<file path="src/rtl/harvard_pkg.sv">
// Shared constants and types for the Harvard core: data/address widths,
// data-memory command encodings and the data-memory arbiter state encoding.
package harvard_pkg;

  localparam int unsigned AddrW = 8;
  localparam int unsigned DataW = 8;
  localparam int unsigned CmdW  = 8;

  localparam logic [CmdW-1:0] CMD_IDLE  = 8'h00;
  localparam logic [CmdW-1:0] CMD_READ  = 8'h01;
  localparam logic [CmdW-1:0] CMD_WRITE = 8'h02;

  typedef enum logic [1:0] {
    StIdle,
    StIssue,
    StWait
  } arb_state_e;

  function automatic logic cmd_legal(logic [CmdW-1:0] cmd);
    return (cmd == CMD_READ) || (cmd == CMD_WRITE);
  endfunction

endpackage

</file>
<file path="src/rtl/rr_pick2.sv">
// Two-way round-robin picker: a lone valid wins outright; on a tie the port
// that did not win last time is chosen.
module rr_pick2 (
  input  logic valid0_i,
  input  logic valid1_i,
  input  logic last_grant_i,
  output logic grant_valid_o,
  output logic grant_id_o
);

  always_comb begin
    grant_valid_o = valid0_i | valid1_i;
    grant_id_o    = 1'b0;
    unique case ({valid1_i, valid0_i})
      2'b01:   grant_id_o = 1'b0;
      2'b10:   grant_id_o = 1'b1;
      2'b11:   grant_id_o = ~last_grant_i;
      default: grant_id_o = 1'b0;
    endcase
  end

endmodule

</file>
<file path="src/rtl/dmem_arbiter.sv">
// Data-memory arbiter: grants one of two requesters at a time, issues a single
// command cycle to the memory and returns read data after a fixed latency.
module dmem_arbiter
  import harvard_pkg::*;
#(
  parameter int unsigned RD_LAT = 1,
  parameter int unsigned AW     = AddrW,
  parameter int unsigned DW     = DataW
) (
  input  logic            clk_i,
  input  logic            rst_i,

  input  logic            req0_valid_i,
  input  logic [CmdW-1:0] req0_cmd_i,
  input  logic [AW-1:0]   req0_addr_i,
  input  logic [DW-1:0]   req0_wdata_i,
  output logic            req0_ready_o,
  output logic            req0_rvalid_o,
  output logic [DW-1:0]   req0_rdata_o,

  input  logic            req1_valid_i,
  input  logic [CmdW-1:0] req1_cmd_i,
  input  logic [AW-1:0]   req1_addr_i,
  input  logic [DW-1:0]   req1_wdata_i,
  output logic            req1_ready_o,
  output logic            req1_rvalid_o,
  output logic [DW-1:0]   req1_rdata_o,

  output logic [CmdW-1:0] mem_cmd_o,
  output logic [AW-1:0]   mem_addr_o,
  output logic [DW-1:0]   mem_wdata_o,
  input  logic [DW-1:0]   mem_rdata_i,

  output logic            err_flag_o
);

  localparam int unsigned CntW    = 4;
  localparam logic [CntW-1:0] LatInit = CntW'(RD_LAT);

  arb_state_e      state_q, state_d;
  logic            win_q, win_d;
  logic            last_q, last_d;
  logic [CmdW-1:0] cmd_q, cmd_d;
  logic [AW-1:0]   addr_q, addr_d;
  logic [DW-1:0]   wdata_q, wdata_d;
  logic [CntW-1:0] cnt_q, cnt_d;
  logic [DW-1:0]   rdata0_q, rdata0_d;
  logic [DW-1:0]   rdata1_q, rdata1_d;
  logic            rvalid0_q, rvalid0_d;
  logic            rvalid1_q, rvalid1_d;
  logic            err_q, err_d;

  logic            gnt_valid;
  logic            gnt_id;

  rr_pick2 u_pick (
    .valid0_i      (req0_valid_i),
    .valid1_i      (req1_valid_i),
    .last_grant_i  (last_q),
    .grant_valid_o (gnt_valid),
    .grant_id_o    (gnt_id)
  );

  always_ff @(posedge clk_i) begin
    if (rst_i) begin
      state_q   <= StIdle;
      win_q     <= 1'b0;
      last_q    <= 1'b1;
      cmd_q     <= CMD_IDLE;
      addr_q    <= '0;
      wdata_q   <= '0;
      cnt_q     <= '0;
      rdata0_q  <= '0;
      rdata1_q  <= '0;
      rvalid0_q <= 1'b0;
      rvalid1_q <= 1'b0;
      err_q     <= 1'b0;
    end else begin
      state_q   <= state_d;
      win_q     <= win_d;
      last_q    <= last_d;
      cmd_q     <= cmd_d;
      addr_q    <= addr_d;
      wdata_q   <= wdata_d;
      cnt_q     <= cnt_d;
      rdata0_q  <= rdata0_d;
      rdata1_q  <= rdata1_d;
      rvalid0_q <= rvalid0_d;
      rvalid1_q <= rvalid1_d;
      err_q     <= err_d;
    end
  end

  always_comb begin
    state_d   = state_q;
    win_d     = win_q;
    last_d    = last_q;
    cmd_d     = cmd_q;
    addr_d    = addr_q;
    wdata_d   = wdata_q;
    cnt_d     = cnt_q;
    rdata0_d  = rdata0_q;
    rdata1_d  = rdata1_q;
    rvalid0_d = 1'b0;
    rvalid1_d = 1'b0;
    err_d     = err_q;

    unique case (state_q)
      StIdle: begin
        if (gnt_valid) begin
          state_d = StIssue;
          win_d   = gnt_id;
          last_d  = gnt_id;
          cmd_d   = gnt_id ? req1_cmd_i   : req0_cmd_i;
          addr_d  = gnt_id ? req1_addr_i  : req0_addr_i;
          wdata_d = gnt_id ? req1_wdata_i : req0_wdata_i;
        end
      end
      StIssue: begin
        if (cmd_q == CMD_READ) begin
          state_d = StWait;
          cnt_d   = LatInit;
        end else begin
          // Illegal commands were acknowledged but never reached the memory.
          if (!cmd_legal(cmd_q)) begin
            err_d = 1'b1;
          end
          state_d = StIdle;
        end
      end
      StWait: begin
        if (cnt_q == CntW'(1)) begin
          state_d = StIdle;
          if (win_q) begin
            rdata1_d  = mem_rdata_i;
            rvalid1_d = 1'b1;
          end else begin
            rdata0_d  = mem_rdata_i;
            rvalid0_d = 1'b1;
          end
        end else begin
          cnt_d = cnt_q - CntW'(1);
        end
      end
      default: state_d = StIdle;
    endcase
  end

  always_comb begin
    req0_ready_o = 1'b0;
    req1_ready_o = 1'b0;
    mem_cmd_o    = CMD_IDLE;
    if (state_q == StIssue) begin
      req0_ready_o = ~win_q;
      req1_ready_o = win_q;
      if (cmd_legal(cmd_q)) begin
        mem_cmd_o = cmd_q;
      end
    end
  end

  assign mem_addr_o    = addr_q;
  assign mem_wdata_o   = wdata_q;
  assign req0_rvalid_o = rvalid0_q;
  assign req1_rvalid_o = rvalid1_q;
  assign req0_rdata_o  = rdata0_q;
  assign req1_rdata_o  = rdata1_q;
  assign err_flag_o    = err_q;

  a_one_ready: assert property (@(posedge clk_i) disable iff (rst_i)
    !(req0_ready_o && req1_ready_o));

  a_cmd_only_in_issue: assert property (@(posedge clk_i) disable iff (rst_i)
    (mem_cmd_o != CMD_IDLE) |-> (state_q == StIssue));

endmodule

</file>
<file path="config.mk">
export PLATFORM = asap7
export DESIGN_NAME = dmem_arbiter
export DESIGN_NICKNAME = d
export VERILOG_FILES = /design/src/rtl/harvard_pkg.sv /design/src/rtl/rr_pick2.sv /design/src/rtl/dmem_arbiter.sv
export SDC_FILE = /design/constraint.sdc
export NUM_CORES = 1
export LEC_CHECK = 0
export ABC_CLOCK_PERIOD_IN_PS = 410
export BUFFER_PORTS_ARGS = -buffer_cell BUFx3_ASAP7_75t_R
export CORE_UTILIZATION = 55
export CORNER = BC
export CTS_CLUSTER_DIAMETER = 15
export DETAILED_ROUTE_END_ITERATION = 6
export GPL_ROUTABILITY_DRIVEN = 0
export PLACE_DENSITY = 0.86
export SLEW_MARGIN = 20
export SYNTH_ARGS = -nofsm -noshare
export SYNTH_HDL_FRONTEND = slang
export SYNTH_SLANG_ARGS = --single-unit
</file>
<file path="constraint.sdc">
# times in ps, capacitances in fF
create_clock -name clk_i -period 410 [get_ports clk_i]
set_clock_uncertainty 15 [all_clocks]
set_input_delay 82 -clock clk_i [delete_from_list [all_inputs] [get_ports clk_i]]
set_output_delay 82 -clock clk_i [all_outputs]
set_load 1 [all_outputs]
</file>
<file path="asap7_excerpts/config.mk">
# From asap7/config.mk (excerpt)
# A value set with ?= is a default, which the design's own settings replace.
export DONT_USE_CELLS          = *x1p*_ASAP7* *xp*_ASAP7*
export DONT_USE_CELLS          += SDF* ICG*
export IO_PLACER_H             ?= M4
export IO_PLACER_V             ?= M5
export MIN_ROUTING_LAYER       ?= M2
export MIN_CLK_ROUTING_LAYER   ?= M4
export MAX_ROUTING_LAYER       ?= M7
</file>
<file path="asap7_excerpts/tech.lef">
# From asap7/lef/asap7_tech_1x_201209.lef (excerpt)
LAYER M2
  TYPE ROUTING ;
  DIRECTION HORIZONTAL ;
  WIDTH 0.018 ;
  PITCH 0.045 0.036 ;
END M2
LAYER M3
  TYPE ROUTING ;
  DIRECTION VERTICAL ;
  PITCH 0.036 ;
  WIDTH 0.018 ;
END M3
LAYER M4
  TYPE ROUTING ;
  DIRECTION HORIZONTAL ;
  PITCH 0.048 ;
  WIDTH 0.024 ;
END M4
LAYER M5
  TYPE ROUTING ;
  DIRECTION VERTICAL ;
  PITCH 0.048 ;
  WIDTH 0.024 ;
END M5
LAYER M6
  TYPE ROUTING ;
  DIRECTION HORIZONTAL ;
  PITCH 0.064 ;
  WIDTH 0.032 ;
END M6
LAYER M7
  TYPE ROUTING ;
  DIRECTION VERTICAL ;
  PITCH 0.064 ;
  WIDTH 0.032 ;
  TYPE ROUTING ;
  DIRECTION VERTICAL ;
END M7
# From asap7/lef/asap7sc7p5t_28_R_1x_220121a.lef (excerpt)
SITE asap7sc7p5t
  CLASS CORE ;
  SIZE 0.054 BY 0.270 ;
END asap7sc7p5t
</file>
<file path="asap7_excerpts/setRC.tcl">
# From asap7/setRC.tcl (excerpt)
# Resistance in kohm and capacitance in fF, per um of wire. Final timing uses extracted values instead.
set_layer_rc -layer M2 -resistance 4.62311E-02 -capacitance 1.84542E-01
set_layer_rc -layer M3 -resistance 3.63251E-02 -capacitance 1.53955E-01
set_layer_rc -layer M4 -resistance 2.03083E-02 -capacitance 1.89434E-01
set_layer_rc -layer M5 -resistance 1.93005E-02 -capacitance 1.71593E-01
set_layer_rc -layer M6 -resistance 1.18619E-02 -capacitance 1.76146E-01
set_layer_rc -layer M7 -resistance 1.25311E-02 -capacitance 1.47030E-01
set_wire_rc -signal -resistance 3.23151E-02 -capacitance 1.73323E-01
set_wire_rc -clock -resistance 5.13971E-02 -capacitance 1.44549E-01
</file>
<file path="asap7_excerpts/cells.lib">
/* An excerpt, not the whole library; the values are those that the flow read. Cells: for some kinds
   of gate, the type with the most instances after synthesis of run 1. Some cells of the worst setup
   path after layout of run 1 are included. Some of that path's arcs have their delay table, with
   only the index points near the path's slews and loads. The other tables are samples, cut to their
   first index points. All files have the units and conditions of the first. Other cells, attributes
   and tables are omitted. */
/* asap7/lib/NLDM/asap7sc7p5t_AO_RVT_FF_nldm_211120.lib.gz */
library (asap7sc7p5t_AO_RVT_FF_nldm_211120) {
  delay_model : table_lookup;
  capacitive_load_unit (1,ff);
  leakage_power_unit : "1pW";
  time_unit : "1ps";
  voltage_unit : "1V";
  nom_temperature : 0;
  nom_voltage : 0.77;
  operating_conditions (PVT_0P77V_0C) {
    process : 1;
    temperature : 0;
    voltage : 0.77;
  }
  cell (AO21x1_ASAP7_75t_R) {
    area : 0.08748;
    leakage_power () {
      value : 82.0151;
    }
    pin (Y) {
      direction : output;
      function : "(A1 * A2) + (B)";
    }
    pin (A1) {
      direction : input;
      capacitance : 0.620008;
      rise_capacitance : 0.620008;
      fall_capacitance : 0.611597;
    }
    pin (A2) {
      direction : input;
      capacitance : 0.634173;
      rise_capacitance : 0.634173;
      fall_capacitance : 0.634001;
    }
    pin (B) {
      direction : input;
      capacitance : 0.634463;
      rise_capacitance : 0.626818;
      fall_capacitance : 0.634463;
    }
  }
}
/* asap7/lib/NLDM/asap7sc7p5t_INVBUF_RVT_FF_nldm_220122.lib.gz */
library (asap7sc7p5t_INVBUF_RVT_FF_nldm_211120) {
  lu_table_template (delay_template_7x7_x1) {
    variable_1 : input_net_transition;
    variable_2 : total_output_net_capacitance;
  }
  cell (BUFx2_ASAP7_75t_R) {
    area : 0.0729;
    leakage_power () {
      value : 86.9786;
    }
    pin (Y) {
      direction : output;
      function : "A";
    }
    pin (A) {
      direction : input;
      capacitance : 0.577042;
      rise_capacitance : 0.577042;
      fall_capacitance : 0.576706;
    }
  }
  cell (BUFx3_ASAP7_75t_R) {
    area : 0.08748;
    pin (Y) {
      direction : output;
      function : "A";
      timing () {
        related_pin : "A";
        timing_sense : positive_unate;
        timing_type : combinational;
        cell_rise (delay_template_7x7_x1) {
          index_1 ("10, 20");
          index_2 ("1.44, 2.88");
          values ( \
            "13.1278, 14.7776", \
            "15.8255, 17.495" \
          );
        }
      }
    }
    pin (A) {
      direction : input;
      capacitance : 0.693513;
      rise_capacitance : 0.693366;
      fall_capacitance : 0.693513;
    }
  }
  cell (INVx1_ASAP7_75t_R) {
    area : 0.04374;
    leakage_power () {
      value : 32.6162;
    }
    pin (Y) {
      direction : output;
      function : "!A";
    }
    pin (A) {
      direction : input;
      capacitance : 0.683716;
      rise_capacitance : 0.683678;
      fall_capacitance : 0.683716;
    }
  }
  cell (INVx2_ASAP7_75t_R) {
    area : 0.05832;
    pin (Y) {
      direction : output;
      function : "!A";
      timing () {
        related_pin : "A";
        timing_sense : negative_unate;
        timing_type : combinational;
        cell_rise (delay_template_7x7_x1) {
          index_1 ("40, 80");
          index_2 ("1.44, 2.88, 5.76");
          values ( \
            "10.978, 14.9511, 21.1601", \
            "14.7425, 20.1642, 28.4331" \
          );
        }
      }
    }
    pin (A) {
      direction : input;
      capacitance : 1.32045;
      rise_capacitance : 1.31949;
      fall_capacitance : 1.32045;
    }
  }
}
/* asap7/lib/NLDM/asap7sc7p5t_OA_RVT_FF_nldm_211120.lib.gz */
library (asap7sc7p5t_OA_RVT_FF_nldm_211120) {
  power_lut_template (power_template_7x7_x1) {
    variable_1 : input_transition_time;
    variable_2 : total_output_net_capacitance;
  }
  cell (OA211x2_ASAP7_75t_R) {
    area : 0.11664;
    leakage_power () {
      value : 109.87;
    }
    pin (Y) {
      direction : output;
      function : "(A1 * B * C) + (A2 * B * C)";
      internal_power () {
        related_pin : "C";
        when : "(!A1 * A2 * B)";
        rise_power (power_template_7x7_x1) {
          index_1 ("5, 10");
          index_2 ("1.44, 2.88, 5.76");
          values ( \
            "0.241871, 0.248194, 0.257926", \
            "0.239628, 0.245737, 0.255553" \
          );
        }
      }
    }
    pin (A1) {
      direction : input;
      capacitance : 0.541166;
      rise_capacitance : 0.536639;
      fall_capacitance : 0.541166;
    }
    pin (A2) {
      direction : input;
      capacitance : 0.570419;
      rise_capacitance : 0.570067;
      fall_capacitance : 0.570419;
    }
    pin (B) {
      direction : input;
      capacitance : 0.437017;
      rise_capacitance : 0.437017;
      fall_capacitance : 0.430291;
    }
    pin (C) {
      direction : input;
      capacitance : 0.447261;
      rise_capacitance : 0.447261;
      fall_capacitance : 0.439142;
    }
  }
}
/* asap7/lib/NLDM/asap7sc7p5t_SIMPLE_RVT_FF_nldm_211120.lib.gz */
library (asap7sc7p5t_SIMPLE_RVT_FF_nldm_250407) {
  lu_table_template (delay_template_7x7) {
    variable_1 : input_net_transition;
    variable_2 : total_output_net_capacitance;
  }
  cell (AND5x2_ASAP7_75t_R) {
    area : 0.2916;
    pin (Y) {
      direction : output;
      function : "(A * B * C * D * E)";
      timing () {
        related_pin : "B";
        timing_sense : positive_unate;
        timing_type : combinational;
        cell_rise (delay_template_7x7) {
          index_1 ("20, 40, 80");
          index_2 ("5.76, 11.52, 23.04");
          values ( \
            "35.407, 44.4743, 60.6563", \
            "39.056, 48.2331, 64.4644", \
            "43.8366, 53.1289, 69.6511" \
          );
        }
      }
    }
    pin (A) {
      direction : input;
      capacitance : 1.08663;
      rise_capacitance : 1.08328;
      fall_capacitance : 1.08663;
    }
    pin (B) {
      direction : input;
      capacitance : 1.0386;
      rise_capacitance : 1.0386;
      fall_capacitance : 1.00759;
    }
    pin (C) {
      direction : input;
      capacitance : 1.07039;
      rise_capacitance : 1.07039;
      fall_capacitance : 1.03911;
    }
    pin (D) {
      direction : input;
      capacitance : 1.03709;
      rise_capacitance : 1.03709;
      fall_capacitance : 1.00225;
    }
    pin (E) {
      direction : input;
      capacitance : 1.02537;
      rise_capacitance : 1.02537;
      fall_capacitance : 0.990492;
    }
  }
}
/* asap7/lib/NLDM/asap7sc7p5t_SEQ_RVT_FF_nldm_220123.lib */
library (asap7sc7p5t_SEQ_RVT_FF_nldm_220123) {
  lu_table_template (delay_template_7x7) {
    variable_1 : input_net_transition;
    variable_2 : total_output_net_capacitance;
  }
  power_lut_template (passive_power_template_7x1) {
    variable_1 : input_transition_time;
  }
  cell (DFFHQNx1_ASAP7_75t_R) {
    area : 0.2916;
    leakage_power () {
      value : 150.698;
    }
    pin (QN) {
      direction : output;
      function : "IQN";
      timing () {
        related_pin : "CLK";
        timing_sense : non_unate;
        timing_type : rising_edge;
        cell_fall (delay_template_7x7) {
          index_1 ("20, 40");
          index_2 ("2.88, 5.76, 11.52");
          values ( \
            "45.8049, 54.6668, 69.46", \
            "49.7248, 58.5865, 73.3693" \
          );
        }
      }
    }
    pin (CLK) {
      direction : input;
      capacitance : 0.52201;
      rise_capacitance : 0.517449;
      fall_capacitance : 0.52201;
      internal_power () {
        when : "(!D * !QN)";
        fall_power (passive_power_template_7x1) {
          index_1 ("5, 10");
          values ( \
            "0.729938, 0.724046" \
          );
        }
      }
    }
    pin (D) {
      direction : input;
      capacitance : 0.62135;
      rise_capacitance : 0.62135;
      fall_capacitance : 0.619256;
    }
    ff (IQN,IQNN) {
      clocked_on : "CLK";
      next_state : "!D";
    }
  }
}
</file>
======== Word level (Yosys, flattened, before mapping) ========
Cells that the tools add are included.
storage, ports and cells
  input bits .............................. 60
  logic and storage cells ................. 58
  output and inout port bits .............. 45
  bits in registers ....................... 51
cells by class
  multiplexer cells ....................... 17
  add/sub/neg operators ................... 1
  bitwise operators ....................... 7
  reductions and logical operators ........ 10
  equality and inequality tests ........... 11
operators with widths
  kind                   count
  $mux W8                5
  $reduce_and A3 Y1      4
  $eq A8 B1 Y1 const B   1
  $eq A8 B2 Y1 const B   1
  $mux W4                2
  $ne A2 B2 Y1 const B   4
  $pmux W4 S2            1
  $eq A2 B2 Y1 const B   3
  $mux W2                3
  $not A1 Y1             6
  $pmux W2 S3            1
  $eq A4 B1 Y1 const B   1
  $mux W1                4
  $reduce_and A2 Y1      2
  $sub A4 B1 Y4 const B  1
  $reduce_or A3 Y1       1
  $eq A2 B1 Y1 const B   1
  $logic_not A2 Y1       1
  $pmux W1 S2            1
  $reduce_bool A2 Y1     1
  $logic_or A1 B1 Y1     1
  $or A1 B1 Y1           1

======== Logic depth before layout (Yosys ltp) ========
Gate-level depths: netlist of run 1.
  depth in word-level cells ............... 4
  gate-level depth with buffers ........... 6
  mapped depth without buffers ............ 4

======== Modules after synthesis ========
Synthesis of run 1 repeated with hierarchy kept, for this count alone.
unflattened totals
  cells, all modules ...................... 299
  area total of the unflattened synthesis .. 37.500 um^2
by module, submodules not included
  module        area each (um^2)  cells each  instances  seq. area each (um^2)
  dmem_arbiter  37.237            296         1          14.872
  rr_pick2      0.262             3           1          0.000

======== Worst setup path before layout of run 1 ========
OpenSTA, ideal clock, no wires.
  path kind ............................... register to output
  from .................................... reg cmd_q[4]
  to ...................................... out mem_cmd_o[0]
  cell stages (with the launch flop) ...... 5
  slack ................................... 184.2 ps
  required time ........................... 313.0 ps
  arrival ................................. 128.8 ps
  path buffers ............................ 1
  cells stage by stage .................... DFFHQNx1 > AND4x1 > AND5x2 > AND2x2 > BUFx2
between the ends
  word-level cells in the longest chain between the ends .. 4
  elaborated cells between the ends (all ways) .. 5
  those cells by class .................... 2 x eq/ne; 2 x mux; 1 x reduce/logical
RTL lines
  what                                          RTL line             text
  start: declaration                            dmem_arbiter.sv:43   logic [CmdW-1:0] cmd_q, cmd_d;
  start signal: assignment                      dmem_arbiter.sv:82   cmd_q <= cmd_d;
  $eq A8 B1 Y1 or $eq A8 B2 Y1 (tied branches)  harvard_pkg.sv:20    return (cmd == CMD_READ) || (cmd == CMD_WRITE);
  $logic_or A1 B1 Y1 (*)                        harvard_pkg.sv:20
  $mux W8 (*)                                   dmem_arbiter.sv:156  if (cmd_legal(cmd_q)) begin
  $mux W8 (*)                                   dmem_arbiter.sv:153  if (state_q == StIssue) begin
  end: declaration                              dmem_arbiter.sv:29   output logic [CmdW-1:0] mem_cmd_o,
Every way passes the cells marked *; elsewhere a longest branch is shown, timed or not.

======== Worst setup path after layout of run 1 ========
  from .................................... reg state_q[0]
  to ...................................... out mem_cmd_o[1]
between the ends
  word-level cells in the longest chain between the ends .. 2
RTL lines
  what                      RTL line             text
  start: declaration        dmem_arbiter.sv:40   arb_state_e state_q, state_d;
  start signal: assignment  dmem_arbiter.sv:66   state_q <= StIdle;
  start signal: assignment  dmem_arbiter.sv:79   state_q <= state_d;
  $eq A2 B1 Y1              dmem_arbiter.sv:153
  $mux W8                   dmem_arbiter.sv:153
Every way passes these cells.

======== The excerpt's cells in the synthesized netlist of run 1 ========
cells by type
  library cell      count  area of all instances (um^2)
  OA211x2           66     7.698
  DFFHQNx1          51     14.872
  INVx1             43     1.881
  AO21x1            32     2.799
  BUFx2             26     1.895
  BUFx3             3      0.262
  AND5x2            2      0.583
  INVx2             1      0.058
  other types (17)  79     7.625
  total             303    37.675

======== Slew, load and delay along the final worst setup path of run 1 ========
Extracted parasitics: loads include the wires, and delays are computed at the effective capacitance, not at the whole load.
start of the path
  path kind ............................... register to output
  clock arrival at the launching flip-flop .. 43.2 ps
arc by arc
  library cell  timing arc  edges       wire delay to the input (ps)  input transition (ps)  output load (fF)  cell delay (ps)  output arrival (ps)
  DFFHQNx1      CLK->QN     rise->fall  0.0                           33.8                   6.70              59.4             102.5
  INVx2         A->Y        fall->rise  0.8                           44.3                   4.52              19.0             122.4
  AND5x2        B->Y        rise->rise  0.4                           24.8                   5.22              35.2             157.9
  AND3x1        C->Y        rise->rise  0.5                           23.9                   0.97              20.2             178.7
  BUFx3         A->Y        rise->rise  0.1                           10.8                   1.10              12.9             191.7
end of the path
  arrival ................................. 191.8 ps
  required time ........................... 313.0 ps
  slack ................................... 121.2 ps

==> flow_summary.ini, run 1 <==
[worst_setup_path]
reg2reg_slack_ps = 161
reg2reg_depth = 3
crit_fanout = 7
crit_path_end_kind = output pin
slowest_stage = DFFHQNx1
r2r-end = cmd_q[7]$_SDFFE_PP0P_
worstSetupEndpoint = mem_cmd_o[1]
arrival_ps = 192
crit_start = state_q[0]$_SDFFE_PP0P_
worstPathCellList = INVx2 > AND5x2 > AND3x1 > BUFx3
path_class = flop to output pin
slowest_delay_ps = 59
r2r_start = last_q$_SDFFE_PP1P_
required_ps = 313
worst_setup_path_start_kind = flop

[drt]
dr.pass1.iters = 4
wl_m2_um = 279
dr.first_iter.drc_count = 60
avgRoutedWirePerCell_um = 1.74
wl_um = 773
drc = 0
vias = 2897
via_per_inst = 6.54
wl_m3_um = 350
m4RoutedLength_um = 92
ant_nets = 0

[hold_path]
hold_class = primary input to flop
worstHoldStart = rst_i

[clocking]
root_buffer = BUFx2
cts_resized = 0
cts_hold_buf = 0
cts_setup_buffers = 0
cts_buffer_depth = 2
path_clk_slew_ps = 34
cts_buffers = 5
cts_tree = built
cts.sinks = 51
clk_latency_ps = 43
htreeDepth = 2

[die]
die_height_um = 10.3
core_area_sq_um = 66.5
num_rows = 30
dieWidth_um = 10.3
dieArea_sq_um = 106
start_util_pct = 56.7
ioPinCount = 105

[timing]
fin_crit_sh_pct = 70.4
hold_ws_ps = 30.5
setup_viol = 0
fin_crit_ps = 289
hold_violations = 0
maxSlewViolCount = 0
max_freq_ghz = 3.46
max_slew_margin_pct = 37.1
grt_setup_unrepaired = false
tightest_slew_ps = 201
setup_tns_ps = 0

[final_layout]
stdcell_count = 443
nets = 443
fin_util_pct = 70.1
drive_gt1_share_pct = 54.8
antenna_cells = 0
area_growth_syn_to_layout_pct = 23.8

[synthesis]
yosysSeqAreaShare_pct = 39.5
synth_compound_area_share_pct = 32.5
ys_ff_latch = 51
syn_area_per_cell_sq_um = 0.124
yosys.area_share.xor_xnor_pct = 0.426
netlist_instances = 303
synthArstFlopShare_pct = 0
yosysTopAreaCell = DFFHQNx1
yosys.area_share.simple_pct = 16.3
synthTopCellsByCount = OA211x2 (66), DFFHQNx1 (51), INVx1 (43)
ys_types = 25
syn-cell-area_sq_um = 37.7
synth_top_area_share_pct = 39.5
yosys_most_used_dff = DFFHQNx1
synth_area_leaders = DFFHQNx1 (39%), OA211x2 (20%), AO21x1 (7.4%)
synth_warnings = 1
synth_fa_ha_area_share_pct = 0
yosys.cell_count.top_type = OA211x2
synth_comb_area_leader = compound AO/OA/AOI/OAI gates

[global_routing]
globalRouteTotalUtil_pct = 8.98
grt_start_max_net_pins = 50
first_global_vias = 2842
grt_pass1_wl_um = 1260
grt-ovfl-total = 0

[power]
power_density_mw_per_mm2 = 8720
ir_drop_mv = 2.09
clockPowerShare_pct = 23.8
power_mw = 0.407
p_leak_nw = 31.0
p_int_mw = 0.301
pwr-share-comb_pct = 24.0
p_sw_mw = 0.106
power.share.sequential_pct = 52.1
sw_frac_of_total_pct = 26.0

[placed_design]
port-buffer-count = 98
placed_cells = 436
hpwl_um = 586

[status]
status = complete, no violations

[run]
drv_cap = 0
[power by group through the flow]
| stage | Combinational, mW | Sequential [mW] | Clock [mW] |
|---|---|---|---|
| CTS | 0.0981 | 0.212 | 0.0982 |
| floorplan | 0.0739 | 0.214 | 0 |
| global route | 0.102 | 0.213 | 0.102 |
| global placement | 0.0972 | 0.219 | 0 |
| finish | 0.0978 | 0.212 | 0.0969 |
| detailed placement | 0.0979 | 0.219 | 0 |
[metrics by stage]
step / instance area, sq um / setup slack (ps)
2_1_floorplan: 37.9 / 184
3_3_place_gp: 45.9 / 116
3_5_place_dp: 45.9 / 117
4_1_cts: 46.6 / 122
5_1_grt: 46.6 / 114
6_report: 46.6 / 121
[cells in the final DEF (no fill, tap or decap), types with 2 or more instances in the layout]
master	instances
AND2x2	8
AND3x1	6
AND4x1	3
AND5x2	2
AO21x1	32
AOI211x1	3
BUFx2	5
BUFx3	98
DFFHQNx1	51
INVx1	43
NAND2x1	10
NOR2x1	5
OA211x2	66
OA21x2	7
OAI21x1	2
OR2x2	19
OR3x1	9
TIELOx1	6
[worst min path at each step]
stage                         endpoint  slack, ps  cells past startpoint
5_1_grt             win_q$_SDFFE_PP0P_         28                      2
3_5_place_dp   err_flag_o$_SDFFE_PP0P_         32                      2
6_report       err_flag_o$_SDFFE_PP0P_         30                      2
2_1_floorplan  err_flag_o$_SDFFE_PP0P_         30                      2
4_1_cts        err_flag_o$_SDFFE_PP0P_         29                      2
3_3_place_gp   err_flag_o$_SDFFE_PP0P_         31                      2
[critical path, delay by kind of cell, from the launching register on]
| family | cells | cell delay [ps] |
|---|---|---|
| DFF | 1 | 59 |
| and+or+nand+nor | 2 | 55 |
| buffers and inverters | 2 | 32 |
[final cells by class]
class,instances,area (sq um)
Fill cell,382,19.9
Timing Repair Buffer,98,8.57
Clock buffer,7,0.714
Tap cell,60,1.75
Sequential cell,51,14.9
Multi-Input combinational cell,177,18.5
Inverter,44,1.94
Tie cell,6,0.262
[cell families (layout without fill, tap and decap cells)]
group / Yosys count / count (layout)
simple gates: 64 / 64
flops: 51 / 51
other cells: 1 / 6
compound gates: 112 / 112
buf+inv: 74 / 149
xor+xnor: 1 / 1
[layer usage]
metal / global-route usage [%] / up-vias / part of all wire [%]
M5: 4.67 / 0 / 6.6
M2: 18.4 / 1439 / 36
M7: 0 / - / 0
M4: 4.53 / 48 / 12
M6: 0 / 0 / 0
M3: 16.7 / 208 / 45
M1: - / 1202 / -
[registers in the layout (all words and copies together), names as in the netlist]
name	flops
cnt_q	4
win_q	1
mem_addr_o	8
req0_rdata_o	8
cmd_q	8
err_flag_o	1
last_q	1
req0_rvalid_o	1
mem_wdata_o	8
req1_rvalid_o	1
state_q	2
req1_rdata_o	8
No activity file was read; power rests on OpenSTA's default activity.
==> run 2, diff against run 1 <==
ABC_CLOCK_PERIOD_IN_PS = 240   (was 410)
CORE_UTILIZATION = 46   (was 55)
PLACE_DENSITY = 0.77   (was 0.86)
clock period = 240 ps   (was 410 ps; I/O delays follow)
==> flow_summary.ini, run 2 (synthesis results as in run 1) <==
[run]
drv_cap = 0

[timing]
max_freq_ghz = 4.13
grt_setup_unrepaired = true
setup_ws_ps = -2.12
fin_crit_ps = 242
fin_crit_sh_pct = 101
setup_tns_ps = -2.12
setup_viol = 1
hold_violations = 0
max_slew_margin_pct = 76.5
tightest_slew_ps = 75.1
maxSlewViolCount = 0

[clocking]
cts_tree = built
cts_buffers = 5
root_buffer = BUFx2
cts_buffer_depth = 2
path_clk_slew_ps = 38
clk_latency_ps = 43
cts.sinks = 51
htreeDepth = 2

[worst_setup_path]
required_ps = 177
crit_fanout = 5
path_class = flop to output pin
worst_setup_path_start_kind = flop
crit_path_end_kind = output pin
slowest_stage = DFFHQNx1
worstPathCellList = AND4x1 > AND5x2 > AND3x1 > BUFx3
slowest_delay_ps = 45
reg2reg_depth = 5
arrival_ps = 179

[global_routing]
grt_start_max_net_pins = 33
first_global_vias = 2906
grt-ovfl-total = 0
globalRouteTotalUtil_pct = 7.98
grt_pass1_wl_um = 1300

[drt]
wl_um = 803
via_per_inst = 6.47
avgRoutedWirePerCell_um = 1.71
drc = 0
dr.pass1.iters = 4
ant_nets = 0
vias = 3039
dr.first_iter.drc_count = 121

[placed_design]
hpwl_um = 633
placed_area_sq_um = 46.9
port-buffer-count = 98
post-place-ws_ps = 32.8

[power]
power_mw = 0.749
ir_drop_mv = 5.24
power_density_mw_per_mm2 = 15300
p_leak_nw = 33.0

[final_layout]
antenna_cells = 0
nets = 463
area_growth_syn_to_layout_pct = 30.3
layout_commonest_cell = BUFx3
layout_common_cells = BUFx3 (116), OA211x2 (66), DFFHQNx1 (50)
final_cell_area_sq_um = 49.1
drive_gt1_share_pct = 57.4

[die]
die_height_um = 11.0
ioPinCount = 105
core_area_sq_um = 80.4
num_rows = 33
start_util_pct = 46.9
dieArea_sq_um = 122
dieWidth_um = 11.0

[status]
violations = negative setup slack
status = complete, but fails checks

[hold_path]
hold_class = primary input to flop
min_path_cells = 3
==> run 2: cell types whose count changed in the layout (fill, tap and decap cells not counted), sizes merged <==
| cell | delta |
|---|---|
| BUF | +19 |
| CKINVDC | +1 |
| INV | +1 |
==> run 2: cell type report <==
class                           instances  area (sq um)
Fill cell                             456          31.3
Multi-Input combinational cell        177          18.5
Sequential cell                        51          14.9
Timing Repair Buffer                  118          10.4
Inverter                               44          1.94
Tap cell                               66          1.92
Clock buffer                            6         0.802
Clock inverter                          2         0.394
Tie cell                                6         0.262
==> run 2: through the flow <==
stage          std cells  util, %  hold WS, ps
3_5_place_dp         451     58.4         31.0
4_1_cts              466     60.7         5.66
2_1_floorplan        308        -         29.3
3_3_place_gp         451     58.4         31.0
5_1_grt              470     61.1         4.91
6_report             470     61.1         6.46
==> run 2: repair_timing <==
| action | 4_1_cts | 5_1_grt |
|---|---|---|
| hold buffers | 1 | 0 |
| hold endpoints to repair | 2 | 0 |
| setup endpoints to repair | 2 | 2 |
| gates resized for setup | 1 | 0 |
| setup buffers | 6 | 4 |
| gates cloned | 0 | 0 |
| pin swaps | 2 | 1 |
==> run 2: final timing paths <==
check | slack (ps) | endpoint | from
setup / recovery | -2 | mem_cmd_o[1] | cmd_q[4]$_SDFFE_PP0P_
hold / removal | 6 | err_flag_o$_SDFFE_PP0P_ | rst_i
setup reg to reg | 33 | cmd_q[6]$_SDFFE_PP0P_ | state_q[1]$_SDFFE_PP0P_
hold reg to reg | 32 | err_flag_o$_SDFFE_PP0P_ | err_flag_o$_SDFFE_PP0P_
==> run 2: worst max-delay path, delay by kind of cell, from the launching register on <==
family                 cells  cell delay [ps]
flip-flops                 1               45
AND/OR/NAND/NOR            3               77
buffers and inverters      1               13
==> run 2: power by group <==
part	switching, mW	internal [mW]	leakage (nW)	total, mW
registers	0.0128	0.345	8.30	0.358
logic	0.0728	0.114	23.9	0.186
clock network	0.113	0.0917	0.817	0.205
total	0.199	0.550	33.0	0.749
==> run 2: routing by layer <==
metal | global-route usage, % | wire [um] | vias to the layer above
M1 | - | - | 1243
M2 | 17.1 | 301 | 1561
M3 | 15.4 | 367 | 190
M4 | 3.42 | 88 | 45
M5 | 3.28 | 45 | 0
M6 | 0 | 0 | 0
M7 | 0 | 0 | -
==> run 3, diff against run 2 <==
CORE_UTILIZATION = 25   (was 46)
PLACE_DENSITY = 0.48   (was 0.77)
==> flow_summary.ini, run 3 (synthesis results as in run 1) <==
[hold_path]
hold_class = primary input to flop
min_to = req0_rdata_o[4]$_SDFFE_PP0P_
worstHoldStart = mem_rdata_i[4]
min_path_cells = 2

[clocking]
cts.sinks = 51
cts_tree = built
cts_buffers = 5
root_buffer = BUFx4
cts_resized = 0
path_clk_slew_ps = 22
htreeDepth = 2
clk_latency_ps = 44
cts_buffer_depth = 2

[power]
p_sw_mw = 0.185
sw_frac_of_total_pct = 26.5
power.share.sequential_pct = 51.0
ir_drop_mv = 3.33
power_mw = 0.699
p_leak_nw = 32.4
clockPowerShare_pct = 22.6
pwr-share-comb_pct = 26.4
power_density_mw_per_mm2 = 14300
p_int_mw = 0.514

[final_layout]
area_growth_syn_to_layout_pct = 30.1
fillerInstances = 774
antenna_cells = 0
final_cell_area_sq_um = 49.0
layout_common_cells = BUFx3 (112), OA211x2 (66), DFFHQNx1 (51)
nets = 460
stdcell_count = 490
drive_gt1_share_pct = 56.8
layout_commonest_cell = BUFx3

[die]
die_height_um = 14.3
num_rows = 45
start_util_pct = 25.4
dieWidth_um = 14.3
dieArea_sq_um = 204
core_area_sq_um = 148
ioPinCount = 105

[worst_setup_path]
required_ps = 177
worstPathCellList = AND4x1 > AND5x2 > AND3x1 > BUFx3
reg2reg_slack_ps = 39
path_class = flop to output pin
worst_setup_path_start_kind = flop
reg2reg_depth = 4
r2r_start = cnt_q[2]$_SDFFE_PP0P_
crit_fanout = 3
crit_path_end_kind = output pin
slowest_stage = DFFHQNx1
r2r-end = req1_rdata_o[4]$_SDFFE_PP0P_
slowest_delay_ps = 42
arrival_ps = 174

[drt]
via_per_inst = 6.08
wl_um = 895
avgRoutedWirePerCell_um = 1.83
vias = 2980
dr.pass1.iters = 3
drc = 0
ant_nets = 0
dr.first_iter.drc_count = 59

[global_routing]
globalRouteTotalUtil_pct = 5.38
grt_pass1_wl_um = 1410
grt-ovfl-total = 0
grt_start_max_net_pins = 32
first_global_vias = 2889

[status]
status = complete, no violations

[timing]
fin_crit_sh_pct = 98.6
hold_violations = 0
grt_setup_unrepaired = true
setup_ws_ps = 3.42
maxSlewViolCount = 0
setup_viol = 0
fin_crit_ps = 237
hold_ws_ps = 7.80
tightest_slew_ps = 69.4
max_slew_margin_pct = 78.3
max_freq_ghz = 4.23

[placed_design]
hpwl_um = 702
port-buffer-count = 98
placed_cells = 477
placed_area_sq_um = 47.9
post-place-ws_ps = 36.2

[run]
drv_cap = 0
## run 3: final cells by class
cell class / count / area (sq um) / area share, %
tie cells: 6 / 0.262 / 0.535
clock buffers: 6 / 0.583 / 1.19
inverters: 44 / 1.94 / 3.95
multi-input cells: 177 / 18.5 / 37.8
flip-flops and latches: 51 / 14.9 / 30.3
repair buffers: 115 / 10.2 / 20.7
well taps: 90 / 2.62 / 5.35
clock inverters: 1 / 0.0729 / 0.149
## run 3: critical path, delay by kind of cell (launching register included)
family	cells	cell delay [ps]
buffers and inverters	1	13
DFF	1	42
and+or+nand+nor	3	74
## run 3: metrics by stage
stage | utilization (%) | TNS, ps
after floorplan | - | 0
after global placement | 32.3 | 0
after detailed placement | 32.3 | 0
after CTS | 33.1 | 0
after global routing | 33.1 | -4.76
final | 33.1 | 0
## run 3: how the worst max path moves through the flow
stage                                      from                            to  slack, ps
after floorplan           cmd_q[4]$_SDFFE_PP0P_                  mem_cmd_o[0]         48
after global placement    cnt_q[2]$_SDFFE_PP0P_  req1_rdata_o[1]$_SDFFE_PP0P_         37
after detailed placement  cnt_q[2]$_SDFFE_PP0P_  req1_rdata_o[4]$_SDFFE_PP0P_         36
after CTS                 cmd_q[5]$_SDFFE_PP0P_                  mem_cmd_o[1]          2
after global routing      cmd_q[5]$_SDFFE_PP0P_                  mem_cmd_o[1]         -4
final                     cmd_q[5]$_SDFFE_PP0P_                  mem_cmd_o[1]          3
## run 3: power by group through the flow
stage	clock network (mW)	logic [mW]	registers (mW)
2_1_floorplan	0	0.126	0.366
4_1_cts	0.164	0.187	0.357
3_3_place_gp	0	0.181	0.370
3_5_place_dp	0	0.182	0.370
5_1_grt	0.172	0.195	0.358
6_report	0.158	0.185	0.357
## run 3: metal layers
layer  global-route usage [%]  up-vias  routed length (um)
M1                          -     1236                   -
M2                       12.3     1539                 387
M3                       9.38      148                 380
M4                       2.62       57                  80
M5                       2.21        0                  47
M6                          0        0                   0
M7                          0        -                   0
## run 3: repair_timing
item,CTS,global route
hold buffers,1,0
endpoints found under the setup margin,2,2
hold endpoints to repair,2,0
setup buffers,5,0
pin swaps,1,1
